$ cat config.mk
export PLATFORM = asap7
export DESIGN_NAME = mem_arbiter
export DESIGN_NICKNAME = d
export VERILOG_FILES = /design/src/rtl/mem_arbiter.sv
export SDC_FILE = /design/constraint.sdc
export NUM_CORES = 1
export LEC_CHECK = 0
export BUFFER_PORTS_ARGS = -buffer_cell BUFx3_ASAP7_75t_R
export CORE_UTILIZATION = 45
export CORNER = TC
export DETAILED_ROUTE_END_ITERATION = 6
export PLACE_DENSITY = 0.73
export SLEW_MARGIN = 20
export SYNTH_ARGS = -nofsm -noshare
export SYNTH_HDL_FRONTEND = slang
export SYNTH_SLANG_ARGS = --single-unit
$ cat constraint.sdc
# times in ps, capacitances in fF
create_clock -name clock -period 360 [get_ports clock]
set_input_delay 18 -clock clock [delete_from_list [all_inputs] [get_ports clock]]
set_output_delay 18 -clock clock [all_outputs]
set_load 5 [all_outputs]
$ cat src/rtl/mem_arbiter.sv
// mem_arbiter: two-port req/ack arbiter sharing one single-port RAM.
// Define MEM_ARB_RR_EN for round-robin tie-breaking (default: port 0 priority).
module mem_arbiter #(
  parameter int AW     = 12,
  parameter int DW     = 16,
  parameter int RD_LAT = 1
) (
  input  logic          clock,
  input  logic          reset,
  input  logic          p0_req,
  input  logic          p0_we,
  input  logic [AW-1:0] p0_addr,
  input  logic [DW-1:0] p0_wdata,
  output logic          p0_ack,
  output logic [DW-1:0] p0_rdata,
  input  logic          p1_req,
  input  logic          p1_we,
  input  logic [AW-1:0] p1_addr,
  input  logic [DW-1:0] p1_wdata,
  output logic          p1_ack,
  output logic [DW-1:0] p1_rdata,
  output logic [AW-1:0] m_addr,
  output logic [DW-1:0] m_data,
  output logic          m_wren,
  input  logic [DW-1:0] m_q,
  output logic          owner,
  output logic          busy
);

  typedef enum logic [1:0] {
    IDLE,
    ACCESS,
    WAIT,
    DONE
  } state_t;

  // WAIT counter value on the last wait cycle
  localparam logic [1:0] WLAST = 2'(RD_LAT > 1 ? RD_LAT - 2 : 0);

  state_t          state;
  state_t          state_nxt;
  logic [1:0]      wcnt;
  logic            grant;
  logic            cap;
  logic            sel;
  logic            tie_win;
  logic            sel_we;
  logic [AW-1:0]   sel_addr;
  logic [DW-1:0]   sel_wdata;

`ifdef MEM_ARB_RR_EN
  assign tie_win = ~owner;
`else
  assign tie_win = 1'b0;
`endif

  always_comb begin
    sel = 1'b0;
    unique case (1'b1)
      p0_req & p1_req:  sel = tie_win;
      ~p0_req & p1_req: sel = 1'b1;
      default:          sel = 1'b0;
    endcase
  end

  assign sel_we    = sel ? p1_we    : p0_we;
  assign sel_addr  = sel ? p1_addr  : p0_addr;
  assign sel_wdata = sel ? p1_wdata : p0_wdata;

  always_comb begin
    state_nxt = state;
    grant     = 1'b0;
    cap       = 1'b0;
    unique case (state)
      IDLE: begin
        if (p0_req | p1_req) begin
          grant     = 1'b1;
          state_nxt = ACCESS;
        end
      end
      ACCESS: begin
        if (m_wren) begin
          state_nxt = DONE;
        end else if (RD_LAT == 1) begin
          cap       = 1'b1;
          state_nxt = DONE;
        end else begin
          state_nxt = WAIT;
        end
      end
      WAIT: begin
        if (wcnt == WLAST) begin
          cap       = 1'b1;
          state_nxt = DONE;
        end
      end
      DONE:    state_nxt = IDLE;
      default: state_nxt = IDLE;
    endcase
  end

  assign busy = (state != IDLE);

  always_ff @(posedge clock or posedge reset) begin
    if (reset) begin
      state <= IDLE;
      wcnt  <= 2'd0;
    end else begin
      state <= state_nxt;
      wcnt  <= (state == WAIT) ? wcnt + 2'd1 : 2'd0;
    end
  end

  // RAM side is registered; only the grant cycle loads new values
  always_ff @(posedge clock or posedge reset) begin
    if (reset) begin
      m_wren <= 1'b0;
      m_addr <= '0;
      m_data <= '0;
      owner  <= 1'b1;
    end else begin
      m_wren <= grant & sel_we;
      if (grant) begin
        m_addr <= sel_addr;
        m_data <= sel_wdata;
        owner  <= sel;
      end
    end
  end

  always_ff @(posedge clock or posedge reset) begin
    if (reset) begin
      p0_ack   <= 1'b0;
      p1_ack   <= 1'b0;
      p0_rdata <= '0;
      p1_rdata <= '0;
    end else begin
      p0_ack <= (state == DONE) & ~owner;
      p1_ack <= (state == DONE) & owner;
      if (cap & ~owner) p0_rdata <= m_q;
      if (cap & owner)  p1_rdata <= m_q;
    end
  end

endmodule

== After elaboration in Yosys (flattened, before gate mapping) ==
Index checks and enable logic that the tools add are counted.
W data, S select, Z words.

* Bits in registers: 68
* Bits of input ports: 78
* Output and inout port bits: 65

* Add/sub/neg operators: 1
* Equal/unequal tests: 5
* Multiplexer cells: 13
* Bitwise gates (word level): 9
* Reduce and logical (&&, ||, !) cells: 4

{| class="wikitable"
|+ Operators with widths
! operator !! count
|-
| $mux W16 || 1
|-
| $mux W12 || 1
|-
| $pmux W2 S4 || 1
|-
| $and A1 B1 Y1 || 6
|-
| $mux W1 || 6
|-
| $mux W2 || 3
|-
| $eq A2 B2 Y1 const B || 2
|-
| $logic_not A2 Y1 || 2
|-
| $ne A2 B2 Y1 const B || 2
|-
| $add A2 B1 Y2 const B || 1
|-
| $eq A2 B1 Y1 const B || 1
|-
| $not A1 Y1 || 2
|-
| $pmux W1 S2 || 1
|-
| $reduce_and A2 Y1 || 1
|-
| $reduce_bool A2 Y1 || 1
|-
| $or A1 B1 Y1 || 1
|}

== Logic depth before layout (Yosys ltp) ==
* Word-level depth: 5
* Depth in mapped cells: 7
* Gate-level depth less buffers: 4

== Worst setup path before layout ==
No wires, ideal clock.

* Path type: reg2reg
* From: reg state[0]
* To: reg m_addr[0]
* Arrival: 227.5 ps
* Required time: 341.2 ps
* Setup slack: 113.8 ps
* Stages on the path, launching flop included: 7
* Buffers on the path: 3
* Clock period less this slack: 246.2 ps
* Path through: DFFASRHQNx1 > BUFx6f > NAND2x1 > OR2x2 > BUFx6f > BUFx3 > OA21x2

* Longest elaborated chain between the ends: 2

{| class="wikitable"
|+ Ends and longest elaborated chain
! element !! line !! source
|-
| from (decl) || 40 || <nowiki>state_t state;</nowiki>
|-
| from (signal assigned) || 109 || <nowiki>state <= state_nxt;</nowiki>
|-
| $logic_not A2 Y1 || 74 || <nowiki>unique case (state)</nowiki>
|-
| $mux W1 || 74 ||
|-
| to (signal assigned) || 124 || <nowiki>m_addr <= sel_addr;</nowiki>
|-
| to (decl) || 22 || <nowiki>output logic [AW-1:0] m_addr,</nowiki>
|}

Every way passes these cells.
A chain may end at the register's enable or synchronous reset.

== Final worst setup path ==
* From: reg state[0]
* To: reg p0_rdata[2]

* Longest elaborated chain between the ends: 3
* Elaborated cells between the ends (all ways): 4
* Classes of those cells: eq/ne: 2; mux: 1; bitwise: 1

{| class="wikitable"
|+ Ends and longest elaborated chain
! element !! line !! source
|-
| $eq A2 B2 Y1 / $eq A2 B1 Y1 (equally long branches) || 74 ||
|-
| $pmux W1 S2 * || 74 ||
|-
| $and A1 B1 Y1 * || 140 || <nowiki>if (cap & ~owner) p0_rdata <= m_q;</nowiki>
|-
| to (signal assigned) || 140 ||
|-
| to (decl) || 15 || <nowiki>output logic [DW-1:0] p0_rdata,</nowiki>
|}

Mark *: on every way between the ends. The rest lies on a longest branch, timed or not.

==> impl_metrics.env <==
export IMPL_cts_buffers=9
export IMPL_synth_comb_area_leader="compound AO/OA/AOI/OAI gates"
export IMPL_cts_max_level=3
export IMPL_dieWidth_microns=12.73
export IMPL_nFillCells=612
export IMPL_cts_tree="built"
export IMPL_rsz0062_at_grt="false"
export IMPL_firstDrtPassIters=4
export IMPL_synth_xor_area_share=0.006188
export IMPL_track_usage=0.08946
export IMPL_drv_slew=0
export IMPL_grt_max_degree=43
export IMPL_num_vias=4171
export IMPL_start_util=0.4604
export IMPL_nNetsFinal=712
export IMPL_avgSynthCellArea_sq_um=0.1420
export IMPL_cts_resized=0
export IMPL_num_antenna_cells=0
export IMPL_mostFrequentLayoutCell="BUFx3"
export IMPL_outcome="finished, final reports clean"
export IMPL_cts_root_buf="BUFx4"
export IMPL_clk_latency_ps=62
export IMPL_final_area_sq_um=74.31
export IMPL_peakVddDrop_mv=10.07
export IMPL_relSlewSlack=0.3706
export IMPL_area_growth_pct=43.38
export IMPL_synth_compound_area_frac=0.2031
export IMPL_preCtsSetupSlack_ps=63.92
export IMPL_gp_congestion=0.5378
export IMPL_crit_fanout=32
export IMPL_yosys_warnings=1
export IMPL_fmax_mhz=3283
export IMPL_start_kind="flip-flop"
export IMPL_async_reset_ff_frac=1.000
export IMPL_clkSlewWorstSetupHoldPaths_ps=22
export IMPL_critPathKind="flip-flop to flip-flop"
export IMPL_grt_pass1_wl_mm=1.907
export IMPL_hold_viol=0
export IMPL_num_io_pins=143
export IMPL_post_drt_wl_per_cell_microns=1.621
export IMPL_syn_area_sq_um=51.83
export IMPL_power_density_nw_per_um2=20110
export IMPL_fp_dieArea_sq_um=162.1
export IMPL_synth_seq_cells=68
export IMPL_drive_gt1_frac=0.4241
export IMPL_synthCells=365
export IMPL_worstPathRequired_ps=411
export IMPL_fin_crit_sh=0.8460
export IMPL_tns_ps=0
export IMPL_fin_hold_ws_ps=6.238
export IMPL_dieHeight_microns=12.73
export IMPL_setup_viol=0
export IMPL_wirelength_mm=1.162
export IMPL_rows=39
export IMPL_setup_ws_ps=55.43
export IMPL_netlist_area_leader_share=0.4973
export IMPL_final_cell_mix="BUFx3 (149), INVx1 (69), BUFx2 (68), DFFASRHQNx1 (68), TIEHIx1 (68)"
export IMPL_place_area_sq_um=67.51
export IMPL_seq_area_frac_synth=0.4973
export IMPL_fin_util=0.6601
export IMPL_synthAdderAreaFrac=0
export IMPL_min_period_ps=304.6
export IMPL_vias_per_cell=5.817
export IMPL_clock_sinks=68
export IMPL_port_buffers=142
export IMPL_dp_final_hpwl_microns=849.3
export IMPL_cts_setup_buffers=0
export IMPL_drc=0
export IMPL_p_leak_nw=53.12
export IMPL_drt_iter0_markers=94
export IMPL_synth_area_leaders="DFFASRHQNx1 (50%), AOI22x1 (9.0%), INVx1 (5.9%)"
export IMPL_gr_total_overflow=0
export IMPL_worstMarginPinSlew_ps=201.4
export IMPL_arrival_ps=355
export IMPL_detail_route_antenna_nets=0
export IMPL_endpoint_kind="flip-flop"
export IMPL_maxCapViolations=0
export IMPL_synth_main_ff_cell="DFFASRHQNx1"
export IMPL_worst_hold_path_type="input pin to flip-flop"
export IMPL_synthDistinctLibCells=20
export IMPL_cts_buffer_depth=2
export IMPL_grt_pass1_vias=4077
export IMPL_core_area_sq_um=112.6
export IMPL_yosys_area_share_simple=0.1767
export IMPL_synth_top_area_cell="DFFASRHQNx1"
export IMPL_fin_skew_ps=3.883
-- kinds of logic after synthesis --
kind of cell / Yosys count
AO/OA/AOI/OAI: 93
XOR/XNOR: 2
buffers and inverters: 98
flip-flops: 68
other: 1
AND/OR/NAND/NOR: 103
-- cell usage after synthesis, types with 6 or more instances --
library cell	instances
AO21x1	31
INVx1	70
BUFx6f	6
NAND2x1	31
DFFASRHQNx1	68
OA21x2	28
BUFx3	6
AOI22x1	32
AND3x1	31
NOR2x1	35
BUFx2	13
-- state kept, by name, summed over array words and instances, names as in the netlist --
register	count
m_addr	12
m_wren	1
state	2
p1_ack	1
p0_ack	1
p0_rdata	16
owner	1
m_data	16
p1_rdata	16
wcnt	2
-- power by group --
| part | leakage (nW) | internal, W | switching [W] |
|---|---|---|---|
| sequential | 12.6 | 0.000394 | 0.0000928 |
| clock | 2.46 | 0.0000936 | 0.0000786 |
| combinational | 38.0 | 0.000347 | 0.000489 |
| total | 53.1 | 0.000834 | 0.000660 |
-- cell type report --
class / instances / area, sq um / share of cell area
clock inverters: 2 / 0.1458 / 0.001962
multi-input cells: 198 / 20.00 / 0.2692
tie cells: 68 / 2.974 / 0.04002
flip-flops and latches: 68 / 25.78 / 0.3469
repair buffers: 218 / 18.21 / 0.2450
inverters: 71 / 3.149 / 0.04238
well taps: 78 / 2.274 / 0.03061
clock buffers: 14 / 1.779 / 0.02394
-- worst max-delay path: stages (launching register included) --
cell	delay (ps)
DFFASRHQNx1	94
NAND2x2	17
OR3x2	46
NAND2x2	86
AOI22x1	34
-- metrics by stage --
stage	std cells	power (W)
after floorplan	432	0.001138
after global placement	634	0.001310
after detailed placement	634	0.001320
after CTS	717	0.001502
after global routing	717	0.001548
final	717	0.001494
-- worst paths after layout --
| path | to | slack [ps] | cells past startpoint | start |
|---|---|---|---|---|
| worst max-delay path | p0_rdata[2]$_DFFE_PP0P_ | 55 | 4 | state[0]$_DFFE_PP0P_ |
| worst min-delay path | m_data[13]$_DFFE_PP0P_ | 6 | 4 | p1_wdata[13] |
| worst max register to register | p0_rdata[2]$_DFFE_PP0P_ | 55 | 4 | state[0]$_DFFE_PP0P_ |
| worst min register to register | p0_rdata[7]$_DFFE_PP0P_ | 57 | 1 | p0_rdata[7]$_DFFE_PP0P_ |
| max in group asynchronous | p0_rdata[15]$_DFFE_PP0P_ | 250 | 5 | reset |
| min in group asynchronous | m_addr[2]$_DFFE_PP0P_ | 13 | 4 | reset |
-- per-layer routing --
layer  track usage  wire length (microns)  vias to the layer above  part of all wire
M1               -                      -                     1630                 -
M2          0.1933                    413                     2175              0.36
M3          0.1629                    523                      304              0.45
M4         0.04956                    162                       62              0.14
M5         0.03984                     62                        0             0.053
M6               0                      0                        0                 0
M7               0                      0                        -                 0
-- what timing repair did --
action,CTS,global route
endpoints found under the hold margin,88,0
setup endpoints to repair,0,0
hold buffers,67,0
No activity file was read; power rests on OpenSTA's default activity.
